`src/rtl/s_axil_register_if.sv`:
```
// AXI4-Lite register bus bundle shared by the register slave and its bus master.
// The master modport drives requests; the slave modport drives ready/response.
interface s_axil_register_if #(
    parameter int DATA_WIDTH = 32,
    parameter int ADDR_WIDTH = 32
);
    logic [ADDR_WIDTH-1:0]   AWADDR;
    logic                    AWVALID;
    logic                    AWREADY;
    logic [DATA_WIDTH-1:0]   WDATA;
    logic [DATA_WIDTH/8-1:0] WSTRB;
    logic                    WVALID;
    logic                    WREADY;
    logic [1:0]              BRESP;
    logic                    BVALID;
    logic                    BREADY;
    logic [ADDR_WIDTH-1:0]   ARADDR;
    logic                    ARVALID;
    logic                    ARREADY;
    logic [DATA_WIDTH-1:0]   RDATA;
    logic [1:0]              RRESP;
    logic                    RVALID;
    logic                    RREADY;

    modport master (
        output AWADDR, AWVALID, WDATA, WSTRB, WVALID, BREADY, ARADDR, ARVALID, RREADY,
        input  AWREADY, WREADY, BRESP, BVALID, ARREADY, RDATA, RRESP, RVALID
    );

    modport slave (
        input  AWADDR, AWVALID, WDATA, WSTRB, WVALID, BREADY, ARADDR, ARVALID, RREADY,
        output AWREADY, WREADY, BRESP, BVALID, ARREADY, RDATA, RRESP, RVALID
    );
endinterface

```
`src/rtl/s_axil_register.sv`:
```
// AXI4-Lite slave exposing NUM_REG read/write registers.
// Write and read channels are independent state machines. A write is
// committed one cycle after both AW and W are held, and the response is
// raised at the same edge the register changes. All bus outputs are
// registered; the register bank is also exported flat on REG_OUT.
module s_axil_register #(
    parameter int S_AXI_DATA_WIDTH = 32,
    parameter int S_AXI_ADDR_WIDTH = 32,
    parameter int NUM_REG          = 16
) (
    input  logic                                ACLK,
    input  logic                                ARESET,
    s_axil_register_if.slave                    s_axil,
    output logic [NUM_REG*S_AXI_DATA_WIDTH-1:0] REG_OUT
);
    localparam int DW     = S_AXI_DATA_WIDTH;
    localparam int AW     = S_AXI_ADDR_WIDTH;
    localparam int STRB_W = DW / 8;
    localparam int IDX_W  = $clog2(NUM_REG);

    localparam logic [1:0] RESP_OKAY   = 2'b00;
    localparam logic [1:0] RESP_SLVERR = 2'b10;

    typedef enum logic [1:0] {
        WR_IDLE   = 2'd0,
        WR_COMMIT = 2'd1,
        WR_RESP   = 2'd2
    } wr_state_t;

    typedef enum logic {
        RD_IDLE = 1'b0,
        RD_DATA = 1'b1
    } rd_state_t;

    // Merge new data into the old word on the byte lanes whose strobe is set.
    function automatic logic [DW-1:0] apply_strobe(
        input logic [DW-1:0]     old_v,
        input logic [DW-1:0]     new_v,
        input logic [STRB_W-1:0] strb
    );
        logic [DW-1:0] res;
        res = old_v;
        for (int b = 0; b < STRB_W; b++) begin
            if (strb[b]) begin
                res[b*8 +: 8] = new_v[b*8 +: 8];
            end else begin
                res[b*8 +: 8] = old_v[b*8 +: 8];
            end
        end
        return res;
    endfunction

    // Register bank
    logic [DW-1:0]     regs_r [NUM_REG];

    // Write channel state
    wr_state_t         wr_state_r;
    logic              aw_held_r;
    logic              w_held_r;
    logic [IDX_W-1:0]  aw_idx_r;
    logic              aw_oor_r;
    logic [DW-1:0]     wdata_r;
    logic [STRB_W-1:0] wstrb_r;
    logic              awready_r;
    logic              wready_r;
    logic              bvalid_r;
    logic [1:0]        bresp_r;

    // Read channel state
    rd_state_t         rd_state_r;
    logic              arready_r;
    logic              rvalid_r;
    logic [DW-1:0]     rdata_r;
    logic [1:0]        rresp_r;

    // Address decode and handshakes
    logic              aw_hs_s;
    logic              w_hs_s;
    logic              ar_hs_s;
    logic [IDX_W-1:0]  aw_idx_s;
    logic [IDX_W-1:0]  ar_idx_s;
    logic              aw_oor_s;
    logic              ar_oor_s;
    logic              unused_addr_bits_s;

    assign aw_hs_s  = s_axil.AWVALID & awready_r;
    assign w_hs_s   = s_axil.WVALID & wready_r;
    assign ar_hs_s  = s_axil.ARVALID & arready_r;
    assign aw_idx_s = s_axil.AWADDR[IDX_W+1:2];
    assign ar_idx_s = s_axil.ARADDR[IDX_W+1:2];
    assign aw_oor_s = |s_axil.AWADDR[AW-1:IDX_W+2];
    assign ar_oor_s = |s_axil.ARADDR[AW-1:IDX_W+2];
    // Byte offset within a word carries no meaning for a register access.
    assign unused_addr_bits_s = ^{s_axil.AWADDR[1:0], s_axil.ARADDR[1:0]};

    assign s_axil.AWREADY = awready_r;
    assign s_axil.WREADY  = wready_r;
    assign s_axil.BVALID  = bvalid_r;
    assign s_axil.BRESP   = bresp_r;
    assign s_axil.ARREADY = arready_r;
    assign s_axil.RVALID  = rvalid_r;
    assign s_axil.RDATA   = rdata_r;
    assign s_axil.RRESP   = rresp_r;

    // Write FSM: collect AW and W in any order, commit, then hold the response.
    always_ff @(posedge ACLK) begin
        if (ARESET) begin
            wr_state_r <= WR_IDLE;
            aw_held_r  <= 1'b0;
            w_held_r   <= 1'b0;
            aw_idx_r   <= '0;
            aw_oor_r   <= 1'b0;
            wdata_r    <= '0;
            wstrb_r    <= '0;
            awready_r  <= 1'b0;
            wready_r   <= 1'b0;
            bvalid_r   <= 1'b0;
            bresp_r    <= RESP_OKAY;
            for (int k = 0; k < NUM_REG; k++) begin
                regs_r[k] <= '0;
            end
        end else begin
            case (wr_state_r)
                WR_IDLE: begin
                    if (aw_hs_s) begin
                        aw_idx_r  <= aw_idx_s;
                        aw_oor_r  <= aw_oor_s;
                        aw_held_r <= 1'b1;
                    end
                    if (w_hs_s) begin
                        wdata_r  <= s_axil.WDATA;
                        wstrb_r  <= s_axil.WSTRB;
                        w_held_r <= 1'b1;
                    end
                    // A channel stays not-ready from its handshake until the response completes.
                    awready_r <= ~(aw_held_r | aw_hs_s);
                    wready_r  <= ~(w_held_r | w_hs_s);
                    if (aw_held_r && w_held_r) begin
                        wr_state_r <= WR_COMMIT;
                    end
                end
                WR_COMMIT: begin
                    if (!aw_oor_r) begin
                        regs_r[aw_idx_r] <= apply_strobe(regs_r[aw_idx_r], wdata_r, wstrb_r);
                    end
                    aw_held_r  <= 1'b0;
                    w_held_r   <= 1'b0;
                    bvalid_r   <= 1'b1;
                    bresp_r    <= aw_oor_r ? RESP_SLVERR : RESP_OKAY;
                    wr_state_r <= WR_RESP;
                end
                WR_RESP: begin
                    if (s_axil.BREADY) begin
                        bvalid_r   <= 1'b0;
                        bresp_r    <= RESP_OKAY;
                        awready_r  <= 1'b1;
                        wready_r   <= 1'b1;
                        wr_state_r <= WR_IDLE;
                    end
                end
                default: begin
                    wr_state_r <= WR_IDLE;
                    aw_held_r  <= 1'b0;
                    w_held_r   <= 1'b0;
                    awready_r  <= 1'b0;
                    wready_r   <= 1'b0;
                    bvalid_r   <= 1'b0;
                end
            endcase
        end
    end

    // Read FSM: capture the addressed register on AR and hold it until RREADY.
    always_ff @(posedge ACLK) begin
        if (ARESET) begin
            rd_state_r <= RD_IDLE;
            arready_r  <= 1'b0;
            rvalid_r   <= 1'b0;
            rdata_r    <= '0;
            rresp_r    <= RESP_OKAY;
        end else begin
            case (rd_state_r)
                RD_IDLE: begin
                    if (ar_hs_s) begin
                        rdata_r    <= ar_oor_s ? '0 : regs_r[ar_idx_s];
                        rresp_r    <= ar_oor_s ? RESP_SLVERR : RESP_OKAY;
                        rvalid_r   <= 1'b1;
                        arready_r  <= 1'b0;
                        rd_state_r <= RD_DATA;
                    end else begin
                        arready_r  <= 1'b1;
                    end
                end
                RD_DATA: begin
                    if (s_axil.RREADY) begin
                        rvalid_r   <= 1'b0;
                        arready_r  <= 1'b1;
                        rd_state_r <= RD_IDLE;
                    end
                end
                default: begin
                    rd_state_r <= RD_IDLE;
                    arready_r  <= 1'b0;
                    rvalid_r   <= 1'b0;
                end
            endcase
        end
    end

    // Flat export of the register bank for fabric logic.
    always_comb begin
        REG_OUT = '0;
        for (int k = 0; k < NUM_REG; k++) begin
            REG_OUT[k*DW +: DW] = regs_r[k];
        end
    end
endmodule

```
`src/flat_wrapper.sv`:
```
// flat-port wrapper written by rule: the top's interface ports become plain ports
module s_axil_register_flat 
#(
    parameter int S_AXI_DATA_WIDTH = 32,
    parameter int S_AXI_ADDR_WIDTH = 32,
    parameter int NUM_REG          = 16
)
  (ACLK, ARESET, REG_OUT, s_axil_AWADDR, s_axil_AWVALID, s_axil_WDATA, s_axil_WSTRB, s_axil_WVALID, s_axil_BREADY, s_axil_ARADDR, s_axil_ARVALID, s_axil_RREADY, s_axil_AWREADY, s_axil_WREADY, s_axil_BRESP, s_axil_BVALID, s_axil_ARREADY, s_axil_RDATA, s_axil_RRESP, s_axil_RVALID);
  s_axil_register_if #(.DATA_WIDTH((32)), .ADDR_WIDTH((32))) s_axil_i ();
  input  logic ACLK;
  input  logic ARESET;
  output logic [NUM_REG*S_AXI_DATA_WIDTH-1:0] REG_OUT;
  input wire logic [$bits(s_axil_i.AWADDR)-1:0] s_axil_AWADDR;
  input wire logic [$bits(s_axil_i.AWVALID)-1:0] s_axil_AWVALID;
  input wire logic [$bits(s_axil_i.WDATA)-1:0] s_axil_WDATA;
  input wire logic [$bits(s_axil_i.WSTRB)-1:0] s_axil_WSTRB;
  input wire logic [$bits(s_axil_i.WVALID)-1:0] s_axil_WVALID;
  input wire logic [$bits(s_axil_i.BREADY)-1:0] s_axil_BREADY;
  input wire logic [$bits(s_axil_i.ARADDR)-1:0] s_axil_ARADDR;
  input wire logic [$bits(s_axil_i.ARVALID)-1:0] s_axil_ARVALID;
  input wire logic [$bits(s_axil_i.RREADY)-1:0] s_axil_RREADY;
  output wire logic [$bits(s_axil_i.AWREADY)-1:0] s_axil_AWREADY;
  output wire logic [$bits(s_axil_i.WREADY)-1:0] s_axil_WREADY;
  output wire logic [$bits(s_axil_i.BRESP)-1:0] s_axil_BRESP;
  output wire logic [$bits(s_axil_i.BVALID)-1:0] s_axil_BVALID;
  output wire logic [$bits(s_axil_i.ARREADY)-1:0] s_axil_ARREADY;
  output wire logic [$bits(s_axil_i.RDATA)-1:0] s_axil_RDATA;
  output wire logic [$bits(s_axil_i.RRESP)-1:0] s_axil_RRESP;
  output wire logic [$bits(s_axil_i.RVALID)-1:0] s_axil_RVALID;
  assign s_axil_i.AWADDR = s_axil_AWADDR;
  assign s_axil_i.AWVALID = s_axil_AWVALID;
  assign s_axil_i.WDATA = s_axil_WDATA;
  assign s_axil_i.WSTRB = s_axil_WSTRB;
  assign s_axil_i.WVALID = s_axil_WVALID;
  assign s_axil_i.BREADY = s_axil_BREADY;
  assign s_axil_i.ARADDR = s_axil_ARADDR;
  assign s_axil_i.ARVALID = s_axil_ARVALID;
  assign s_axil_i.RREADY = s_axil_RREADY;
  assign s_axil_AWREADY = s_axil_i.AWREADY;
  assign s_axil_WREADY = s_axil_i.WREADY;
  assign s_axil_BRESP = s_axil_i.BRESP;
  assign s_axil_BVALID = s_axil_i.BVALID;
  assign s_axil_ARREADY = s_axil_i.ARREADY;
  assign s_axil_RDATA = s_axil_i.RDATA;
  assign s_axil_RRESP = s_axil_i.RRESP;
  assign s_axil_RVALID = s_axil_i.RVALID;
  s_axil_register #(.S_AXI_DATA_WIDTH(S_AXI_DATA_WIDTH), .S_AXI_ADDR_WIDTH(S_AXI_ADDR_WIDTH), .NUM_REG(NUM_REG)) u_core (.ACLK(ACLK), .ARESET(ARESET), .s_axil(s_axil_i), .REG_OUT(REG_OUT));
endmodule
```
`config.mk`:
```
export PLATFORM = ihp-sg13g2
export DESIGN_NAME = s_axil_register_flat
export DESIGN_NICKNAME = d
export VERILOG_FILES = /design/src/rtl/s_axil_register_if.sv /design/src/rtl/s_axil_register.sv /design/src/flat_wrapper.sv
export SDC_FILE = /design/constraint.sdc
export NUM_CORES = 1
export LEC_CHECK = 0
export BUFFER_PORTS_ARGS = -buffer_cell sg13g2_buf_1
export CELL_PAD_IN_SITES_DETAIL_PLACEMENT = 1
export CELL_PAD_IN_SITES_GLOBAL_PLACEMENT = 1
export CORE_MARGIN = 20
export CORE_UTILIZATION = 45
export DETAILED_ROUTE_END_ITERATION = 8
export PLACE_DENSITY_LB_ADDON = 0.25
export SYNTH_ARGS = -nofsm -noshare
export SYNTH_HDL_FRONTEND = slang
export SYNTH_SLANG_ARGS = --single-unit
```
`constraint.sdc`:
```
create_clock -name ACLK -period 1.34 [get_ports ACLK]
set_input_delay 0.268 -clock ACLK [delete_from_list [all_inputs] [get_ports ACLK]]
set_output_delay 0.268 -clock ACLK [all_outputs]
set_load 0.01 [all_outputs]
```
# ---- After elaboration in Yosys (flattened, before gate mapping)
# Memory sizes are Yosys's and may differ from the RTL's.
# Index checks and enable logic that the tools add are counted.
dict set report totals {
  register_bits 87
  latchBits 0
  ramBits 512
  rom_bits 0
  input_bits 107
  out_inout_bits 553
  elab_cells 110
  memories 1
}
dict set report op_classes {
  n_addsub 0
  n_mul 0
  div_mod_pow 0
  n_lt_le_gt_ge 0
  eq_ne 12
  shifts 0
  mux 50
  bitwise 11
  reduce_logical 20
}
# name depth width rd rd_ports_with_merged_regs wr line_no
set mem_list {}
lappend mem_list {u_core.regs_r 16 32 17 0 16 s_axil_register.sv:54} ;# logic [DW-1:0] regs_r [NUM_REG];
# operator count
set op_table {}
lappend op_table {{$mux 8} 16}
lappend op_table {{$mux 32} 2}
lappend op_table {{$reduce_or 26->1} 2}
lappend op_table {{$reduce_or 32->1} 1}
lappend op_table {{$reduce_and 2->1} 14}
lappend op_table {{$mux 1} 16}
lappend op_table {{$ne 4x4->1 const B} 4}
lappend op_table {{$pmux 1 s2} 5}
lappend op_table {{$pmux 1 s3} 3}
lappend op_table {{$mux 2} 4}
lappend op_table {{$mux 4} 2}
lappend op_table {{$ne 2x1->1 const B} 4}
lappend op_table {{$not 1->1} 6}
lappend op_table {{$pmux 2 s3} 1}
lappend op_table {{$ne 2x2->1 const B} 2}
lappend op_table {{$pmux 2 s2} 1}
lappend op_table {{$and 1x1->1} 3}
lappend op_table {{$eq 2x1->1 const B} 1}
lappend op_table {{$eq 2x2->1 const B} 1}
lappend op_table {{$logic_not 2->1} 1}
lappend op_table {{$or 1x1->1} 2}
lappend op_table {{$reduce_bool 2->1} 1}
lappend op_table {{$logic_and 1x1->1} 1}

# ---- Logic depth before layout (Yosys ltp)
# Gate-level depths: netlist of run 1.
dict set report logic_depth {
  word_depth 7
  depth_mapped 9
}

# ---- Worst setup path after synthesis of run 1
# No wires, ideal clock.
dict set report synth_path {
  kind {input to register}
  from {input ARESET}
  to {memory u_core.regs_r[6][10] (netlist name)}
  setup_time_ps 122
  arrival_time_ps 1063
  required_time_ps 1218
  path_slack_ps 154
  path_stages 9
  n_path_buf 5
  cell_sequence {buf_2 -> nor2b_2 -> buf_8 -> nand3_1 -> buf_4 -> buf_16 -> nor2_2 -> buf_8 -> mux2_1}
}
# item line_no
set synth_lines {}
lappend synth_lines {{start, declared} flat_wrapper.sv:11} ;# input logic ARESET;
lappend synth_lines {{end, declared} s_axil_register.sv:54}

==> impl_metrics.yaml, run 1 <==
die:
  io_pins: 660
  die_h_um: 400
  rows: 94
  taps: 0
  initial_utilization_pct: 45.7
  dieArea_um2: 160000
  core-area_um2: 128000
  die_width_um: 400
detailed_routing:
  route.vias.total: 25700
  antenna_left: 0
  drt_iter0_drc: 1530
  avgViaCountPerCell: 5.77
  drcViolationCount: 0
  dr.pass1.iters: 5
  routed_wl_um: 172000
  wl_per_cell_um: 38.7
worst_setup_path:
  cp_data_required_time_ns: 1.56
  reg2reg_from: "u_core.wr_state_r[1]$_SDFFE_PP0P_"
  critPathLaunchType: "flop"
  r2r_cells: 7
  critical_path_class: "reg2reg"
  r2r-end: "u_core.regs_r[13][28]$_SDFFCE_PN0P_"
  crit_top_cell: "buf_8"
  cp-end-kind: "flop"
  reg2reg_slack_ns: 0.06
  cp.arrival_ns: 1.49
  crit_chain: "nand2b_2, nor4_2, buf_8, buf_8, nand4_1, buf_4, mux2_1"
  cpPeakStageDelay_ns: 0.18
  crit_path_max_fanout: 6
  crit_slowest_cell: "dfrbpq_2"
finish:
  area_growth_syn_to_layout_pct: 28.0
  antennaDiodeCount: 0
  nets: 4554
  n_fill_cell: 8065
  seq_area_um2: 29200
  final_common_cell: "buf_1"
  multi_input_area_um2: 25100
  final_layout_size_suffix_gt1_share_pct: 9.19
  layout_common_cells: "buf_1 (921), mux2_1 (640), tiehi (597), dfrbpq_1 (596), nor2b_1 (549)"
sta:
  finalHoldViolCount: 0
  setup_ws_ns: 0.0625
  drv_fanout: 1
  skew_ns: 0.0103
  rsz0062_at_grt: "yes"
  setup-violations-final: 0
  maxSlewViolCount: 0
  setup-tns-final_ns: 0
  fin_crit_sh_pct: 95.3
  min_period_ns: 1.28
  tightest_slew_ns: 0.282
  fmaxAchievable_mhz: 783
  relSlewSlack_pct: 88.8
place:
  port_buffers: 653
  dpl.hpwl_um: 137000
  pre_cts_ws_ns: -0.379
  gp_congestion: 0.577
min_path:
  hp-start: "s_axil_WDATA[9]"
  holdPathStages: 3
  hold_path_end: "u_core.wdata_r[9]$_SDFFE_PP0P_"
  hold_class: "in2reg"
flow_run:
  drv_cap: 0
pwr:
  powerDensity_nw_per_um2: 569
  peakVddDrop_mv: 8.52
  cellLeakagePower_nw: 3400
global_route:
  grt_overflow: 0
  antenna_found_initial: 0
  grt_max_degree: 17
  track_usage_pct: 13.7
  grt_pass1_vias: 26900
  grt_pass1_wl_um: 242000
clock_network:
  clock_sinks: 597
  cts_hold_buf: 0
  clk_pin_slew_ns: 0.03
  cts_buffers: 92
  tritoncts: "built"
  htree_levels: 4
  cts_root_buf: "buf_16"
  clk_latency_ns: 0.34
  clk_path_buf_depth: 3
logic_synthesis:
  avgSynthCellArea_um2: 20.1
  syn_inst: 2906
  ys.flop_type: "dfrbpq_1"
  ys_ff_latch: 597
  yosysTopAreaCell: "dfrbpq_1"
  syn-cell-area_um2: 58400
  synthDominantCellAreaShare_pct: 50.1
  synth-seq-area-share_pct: 50.1
  synth_area_leaders: "dfrbpq_1 (50%), mux2_1 (20%), nor2b_1 (8.5%)"
  synth_warnings: 1
  synth.distinct_cells: 34
outcome:
  run_status: "finished, violations left"
  violations: "fanout limit"
[cell usage after synthesis, types with 2 or more instances]
cell type	count
a21o_1	2
a21oi_1	77
a221oi_1	33
a22oi_1	64
and2_1	6
and4_1	33
buf_1	98
buf_16	7
buf_2	113
buf_4	44
buf_8	59
dfrbpq_1	597
inv_1	7
mux2_1	640
mux4_1	32
nand2_1	157
nand2b_1	137
nand3_1	20
nand4_1	9
nor2_1	18
nor2_2	39
nor2b_1	550
nor2b_2	5
nor3_1	3
nor4_1	9
nor4_2	4
o21ai_1	136
[through the flow]
| stage | power, W | hold WS, ns | cell area (um2) | instances | utilization [%] |
|---|---|---|---|---|---|
| 2_1_floorplan | 0.0257 | 0.253 | 62800 | 3503 | - |
| 3_3_place_gp | 0.0265 | 0.267 | 70100 | 4330 | 54.8 |
| 3_5_place_dp | 0.0265 | 0.270 | 70200 | 4337 | 54.9 |
| 4_1_cts | 0.0425 | 0.00475 | 74700 | 4443 | 58.4 |
| 5_1_grt | 0.0435 | 0.0247 | 74800 | 4451 | 58.5 |
| 6_report | 0.0426 | 0.0902 | 74800 | 4451 | 58.5 |
[timing repair]
item / 4_1_cts / 5_1_grt
pin swaps: 2 / 5
gates resized for setup: 4 / 17
setup buffers: 8 / 10
setup endpoints to repair: 79 / 368
hold endpoints to repair: 0 / 0
[registers in the layout (all words and copies together) (netlist names), 2 cells and up]
name / count
u_core.regs_r: 512
u_core.aw_idx_r: 4
u_core.wr_state_r: 2
u_core.s_axil.RDATA: 32
u_core.wstrb_r: 4
u_core.wdata_r: 32
[per-layer routing]
| metal | GRT usage (%) | vias up | wire length [um] |
|---|---|---|---|
| Metal5 | 0 | - | 4 |
| Metal4 | 0.157 | 2 | 3410 |
| Metal3 | 21.9 | 442 | 76800 |
| Metal2 | 33.9 | 12300 | 92200 |
| Metal1 | - | 13000 | - |
[power by group]
part	switching [W]	total, W	internal (W)
combinational	0.00124	0.00206	0.000827
clock	0.00561	0.0162	0.0106
sequential	0.0000763	0.0243	0.0242
[critical path, delay by kind of cell, from the launching register on]
kind | cells | cell delay, ns
buf+inv | 3 | 0.38
flops | 1 | 0.18
simple gates | 3 | 0.44
mux | 1 | 0.15
[cell families after synthesis]
group | after synthesis | share of synthesized area [%]
mux | 672 | 22.0
other cells | 2 | 0.0248
buf+inv | 328 | 7.06
flops | 597 | 50.1
simple gates | 995 | 15.5
compound gates | 312 | 5.36
[how the worst max path moves through the flow]
stage,depth (start not counted),from,end,slack (ns)
2_1_floorplan,9,ARESET,u_core.regs_r[6][10]$_SDFFCE_PN0P_,0.15
3_3_place_gp,8,s_axil_ARADDR[19],u_core.s_axil.RDATA[22]$_SDFFE_PP0P_,-0.21
3_5_place_dp,9,s_axil_ARADDR[3],u_core.s_axil.RDATA[18]$_SDFFE_PP0P_,-0.38
4_1_cts,5,u_core.aw_idx_r[0]$_SDFFE_PP0P_,u_core.regs_r[1][19]$_SDFFCE_PN0P_,-0.03
5_1_grt,6,u_core.aw_idx_r[3]$_SDFFE_PP0P_,u_core.regs_r[14][23]$_SDFFCE_PN0P_,-0.003
6_report,7,u_core.wr_state_r[1]$_SDFFE_PP0P_,u_core.regs_r[13][28]$_SDFFCE_PN0P_,0.06
[area by class of cell]
type,instances,area share (%)
clock buffers,98,5.91
tie cells,599,5.81
flip-flops and latches,597,39.1
inverters,7,0.0509
multi-input cells,1979,33.5
repair buffers,1171,15.6
(Power assumes the default switching activity.)
==> inputs of run 2 (changes only) <==
- CORE_ASPECT_RATIO: default -> 0.5
- GPL_ROUTABILITY_DRIVEN: default -> 0
==> impl_metrics.yaml, run 2 (same netlist as run 1, synthesis figures left out) <==
clock_network:
  clk_pin_slew_ns: 0.03
  htree_levels: 4
  clk_latency_ns: 0.35
  clock_sinks: 597
  cts_buffers: 92
  tritoncts: "built"
  cts_root_buf: "buf_16"
  clk_path_buf_depth: 3
finish:
  largest_register: "u_core.regs_r"
  antennaDiodeCount: 0
  final_util_pct: 59.0
  area_growth_syn_to_layout_pct: 28.3
  final_layout_size_suffix_gt1_share_pct: 9.25
  multi_input_area_um2: 25100
  n_fill_cell: 7960
  layout_common_cells: "buf_1 (928), mux2_1 (640), tiehi (597), dfrbpq_1 (592), nor2b_1 (549)"
  seq_area_um2: 29300
  final_common_cell: "buf_1"
  nets: 4579
  final_cell_area_um2: 75000
  largest_reg_flops: 512
flow_run:
  drv_cap: 0
detailed_routing:
  avgViaCountPerCell: 5.82
  routed_wl_um: 174000
  drcViolationCount: 0
  drt_iter0_drc: 1664
  route.vias.total: 26000
  wl_per_cell_um: 38.8
  antenna_left: 0
  dr.pass1.iters: 4
pwr:
  p_seq_share_pct: 57.1
  powerDensity_nw_per_um2: 569
  swShare_pct: 16.4
  p_comb_share_pct: 4.8
  p_switching_w: 0.00700
  peakVddDrop_mv: 14.3
  cellLeakagePower_nw: 3340
  intPower_w: 0.0356
  p_clk_share_pct: 38.1
die:
  taps: 0
  initial_utilization_pct: 46.0
  dieArea_um2: 162000
  rows: 66
  die_h_um: 295
  core-area_um2: 127000
  io_pins: 660
  die_width_um: 550
global_route:
  antenna_found_initial: 0
  track_usage_pct: 13.4
  grt_pass1_wl_um: 243000
  grt_max_degree: 17
  grt_overflow: 0
  grt_pass1_vias: 27200
sta:
  min_period_ns: 1.30
  fmaxAchievable_mhz: 770
  drv_fanout: 1
  fin_crit_sh_pct: 96.9
  relSlewSlack_pct: 88.8
  tightest_slew_ns: 0.280
  hold_ws_ns: 0.103
  skew_ns: 0.0203
  setup-tns-final_ns: 0
  rsz0062_at_grt: "yes"
  maxSlewViolCount: 0
  finalHoldViolCount: 0
  setup-violations-final: 0
worst_setup_path:
  crit_slowest_cell: "dfrbpq_2"
  path_depth: 7
  reg2reg_from: "u_core.wr_state_r[1]$_SDFFE_PP0P_"
  critical_path_class: "reg2reg"
  cpPeakStageDelay_ns: 0.19
  cp_data_required_time_ns: 1.57
  critPathLaunchType: "flop"
  cp.arrival_ns: 1.53
  r2r_cells: 7
  crit_family: "simple AND/OR/NAND/NOR gates"
  r2r-end: "u_core.regs_r[6][29]$_SDFFCE_PN0P_"
  crit_chain: "nand2b_2, nor4_2, buf_8, buf_1, nand4_1, buf_4, mux2_1"
  critPathBufInv: 3
  cp-end-kind: "flop"
  crit_path_max_fanout: 8
  reg2reg_slack_ns: 0.04
min_path:
  holdPathStages: 3
  hp-start: "s_axil_WDATA[19]"
  hold_class: "in2reg"
  hold_path_end: "u_core.wdata_r[19]$_SDFFE_PP0P_"
place:
  placed_cell_area_um2: 70000
  dpl.hpwl_um: 140000
  port_buffers: 653
outcome:
  run_status: "finished, violations left"
  violations: "fanout limit"
[run 2: power groups by stage]
stage               combinational (W)  sequential, W  clock (W)
floorplan                     0.00119         0.0245          0
global placement              0.00190         0.0245          0
detailed placement            0.00195         0.0245          0
CTS                           0.00200         0.0243     0.0163
global route                  0.00224         0.0243     0.0169
finish                        0.00206         0.0243     0.0162
[run 2: how the worst max path moves through the flow]
stage                                           endpoint                              start
floorplan             u_core.regs_r[6][10]$_SDFFCE_PN0P_                             ARESET
global placement    u_core.s_axil.RDATA[30]$_SDFFE_PP0P_                  s_axil_ARADDR[11]
detailed placement     u_core.regs_r[8][6]$_SDFFCE_PN0P_                             ARESET
CTS                  u_core.s_axil.RDATA[1]$_SDFFE_PP0P_       u_core.rd_state_r$_SDFF_PP0_
global route         u_core.s_axil.RDATA[1]$_SDFFE_PP0P_       u_core.rd_state_r$_SDFF_PP0_
finish                u_core.regs_r[6][29]$_SDFFCE_PN0P_  u_core.wr_state_r[1]$_SDFFE_PP0P_
[run 2: repair_timing]
item	in CTS	in global routing
hold buffers	10	0
setup buffers	10	10
setup endpoints to repair	128	356
pin swaps	6	9
gates resized for setup	8	18
hold endpoints to repair	10	0
[run 2: worst reg2reg max path: stages (launching register included)]
cell	delay (ns)
dfrbpq_2	0.19
nand2b_2	0.13
nor4_2	0.18
buf_8	0.13
buf_1	0.09
nand4_1	0.13
buf_4	0.17
mux2_1	0.16
[run 2: per-stage QoR]
stage / total power, W / setup slack, ns / std cells
4_1_cts: 0.0426 / -0.0246 / 4466
3_5_place_dp: 0.0265 / -0.207 / 4348
2_1_floorplan: 0.0257 / 0.154 / 3503
3_3_place_gp: 0.0264 / -0.134 / 4346
5_1_grt: 0.0435 / -0.0558 / 4476
6_report: 0.0426 / 0.0412 / 4476
[run 2: final cells by class]
cell class	count	share of cell area (%)
clock buffer	98	5.90
tie	599	5.80
sequential	597	39.0
timing repair buffer	1196	15.8
multi-input combinational	1979	33.4
inverter	7	0.0508
[run 2: routing by layer]
metal	GRT usage (%)	vias to the layer above	wire (um)
Metal5	0	-	10
Metal4	0.798	3	5770
Metal3	19.7	556	70300
Metal2	35.0	12500	97600
Metal1	-	13000	-
==> inputs of run 3 (changes only) <==
- CTS_CLUSTER_SIZE: default -> 4
- clock period: 1.34 -> 1.6 ns (I/O delays scaled with it)
==> impl_metrics.yaml, run 3 (same netlist as run 1, synthesis figures left out) <==
outcome:
  run_status: "finished, violations left"
  violations: "fanout limit"
detailed_routing:
  route.vias.total: 26600
  wl_per_cell_um: 39.9
  wl_metal3_um: 72400
  avgViaCountPerCell: 5.92
  drt_iter0_drc: 1740
  drcViolationCount: 0
  wl_metal4_um: 6600
  wl_metal2_um: 101000
  antenna_left: 0
  routed_wl_um: 180000
  dr.pass1.iters: 5
  top_layer_used: "Metal4"
min_path:
  hold_class: "in2reg"
finish:
  seq_area_um2: 29200
  final_layout_size_suffix_gt1_share_pct: 9.58
  n_fill_cell: 7768
  area_growth_syn_to_layout_pct: 32.8
  antennaDiodeCount: 0
  largest_register: "u_core.regs_r"
  nets: 4594
  largest_reg_flops: 512
  layout_common_cells: "buf_1 (923), mux2_1 (640), dfrbpq_1 (597), tiehi (597), nor2b_1 (550)"
  final_common_cell: "buf_1"
  multi_input_area_um2: 25100
  layoutNonFillerInstCount: 4497
pwr:
  intPower_w: 0.0398
  powerDensity_nw_per_um2: 616
  p_comb_share_pct: 3.3
  cellLeakagePower_nw: 3240
  p_clk_share_pct: 54.0
  p_seq_share_pct: 42.7
  p_switching_w: 0.00799
  peakVddDrop_mv: 11.9
  p_total_w: 0.0478
  swShare_pct: 16.7
clock_network:
  htree_levels: 5
  clk_latency_ns: 0.41
  clk_path_buf_depth: 4
  cts_root_buf: "buf_16"
  tritoncts: "built"
  clk_pin_slew_ns: 0.02
  clock_sinks: 597
  cts_buffers: 199
worst_setup_path:
  crit_slowest_cell: "nor2b_2"
  cp.arrival_ns: 1.75
  crit_family: "simple AND/OR/NAND/NOR gates"
  crit_path_max_fanout: 8
  cp_data_required_time_ns: 1.88
  cp-end-kind: "flop"
  cpPeakStageDelay_ns: 0.30
  crit_chain: "nor2b_2, nand3_1, buf_1, nor2_2, buf_4, mux2_1"
  critical_path_class: "reg2reg"
  critPathBufInv: 2
  critPathLaunchType: "flop"
die:
  dieArea_um2: 162000
  taps: 0
  io_pins: 660
  initial_utilization_pct: 46.0
  die_h_um: 295
  core-area_um2: 127000
  die_width_um: 550
  rows: 66
sta:
  skew_ns: 0.0215
  setup-violations-final: 0
  fmaxAchievable_mhz: 680
  relSlewSlack_pct: 86.9
  maxSlewViolCount: 0
  finalHoldViolCount: 0
  rsz0062_at_grt: "no"
  drv_fanout: 1
  fin_crit_sh_pct: 91.9
  setup-tns-final_ns: 0
  tightest_slew_ns: 0.329
  min_period_ns: 1.47
place:
  port_buffers: 653
  dpl.hpwl_um: 138000
  placed_cells: 4272
global_route:
  antenna_found_initial: 0
  grt_overflow: 0
  track_usage_pct: 14.0
  grt_max_degree: 17
  grt_pass1_vias: 27700
  grt_pass1_wl_um: 252000
flow_run:
  drv_cap: 0
==> run 3: routing by layer <==
| metal | vias up | GRT usage, % |
|---|---|---|
| Metal1 | 13000 | - |
| Metal2 | 12900 | 36.7 |
| Metal5 | - | 0 |
| Metal3 | 705 | 20.4 |
| Metal4 | 0 | 0.579 |
==> run 3: final cells by class <==
type | instances | share of cell area [%]
clock buffers | 209 | 12.2
clock inverters | 2 | 0.0164
inverters | 7 | 0.0491
multi-input cells | 1979 | 32.3
flip-flops and latches | 597 | 37.7
tie cells | 599 | 5.60
repair buffers | 1104 | 12.2
==> run 3: through the flow <==
step | utilization [%] | hold WS, ns | worst slack [ns] | instance area (um2)
after detailed placement | 53.4 | 0.277 | -0.0456 | 67900
final | 61.1 | 0.0896 | 0.130 | 77600
after floorplan | - | 0.253 | 0.362 | 62800
after global routing | 61.1 | 0.00112 | 0.0541 | 77600
after global placement | 53.4 | 0.268 | 0.0302 | 67900
after CTS | 60.9 | 0.000593 | 0.104 | 77400
==> run 3: tightest hold or removal path, delay by kind of cell <==
kind            cells  cell delay, ns
buf+inv             1            0.05
simple gates        1            0.03
compound gates      1            0.05
==> run 3: power by group through the flow <==
stage / Sequential, W / Clock (W) / Combinational [W]
finish: 0.0204 / 0.0258 / 0.00156
global route: 0.0204 / 0.0265 / 0.00170
CTS: 0.0204 / 0.0258 / 0.00149
detailed placement: 0.0205 / 0 / 0.00147
global placement: 0.0205 / 0 / 0.00144
floorplan: 0.0205 / 0 / 0.000999
==> run 3: final timing paths <==
kind / start / cells after the start / slack (ns) / to
worst max register to register: u_core.aw_idx_r[0]$_SDFFE_PP0P_ / 6 / 0.13 / u_core.regs_r[7][5]$_SDFFCE_PN0P_
worst min register to register: u_core.rd_state_r$_SDFF_PP0_ / 1 / 0.30 / u_core.s_axil.RVALID$_SDFFE_PP0P_
worst min-delay path: s_axil_WDATA[22] / 3 / 0.09 / u_core.wdata_r[22]$_SDFFE_PP0P_
worst max-delay path: u_core.aw_idx_r[0]$_SDFFE_PP0P_ / 6 / 0.13 / u_core.regs_r[7][5]$_SDFFCE_PN0P_
==> run 3: what timing repair did <==
action | in CTS | in global routing
setup buffers | 0 | 3
endpoints found under the hold margin | 0 | 11
hold buffers | 0 | 11
endpoints found under the setup margin | 0 | 7
resized for setup | 0 | 1
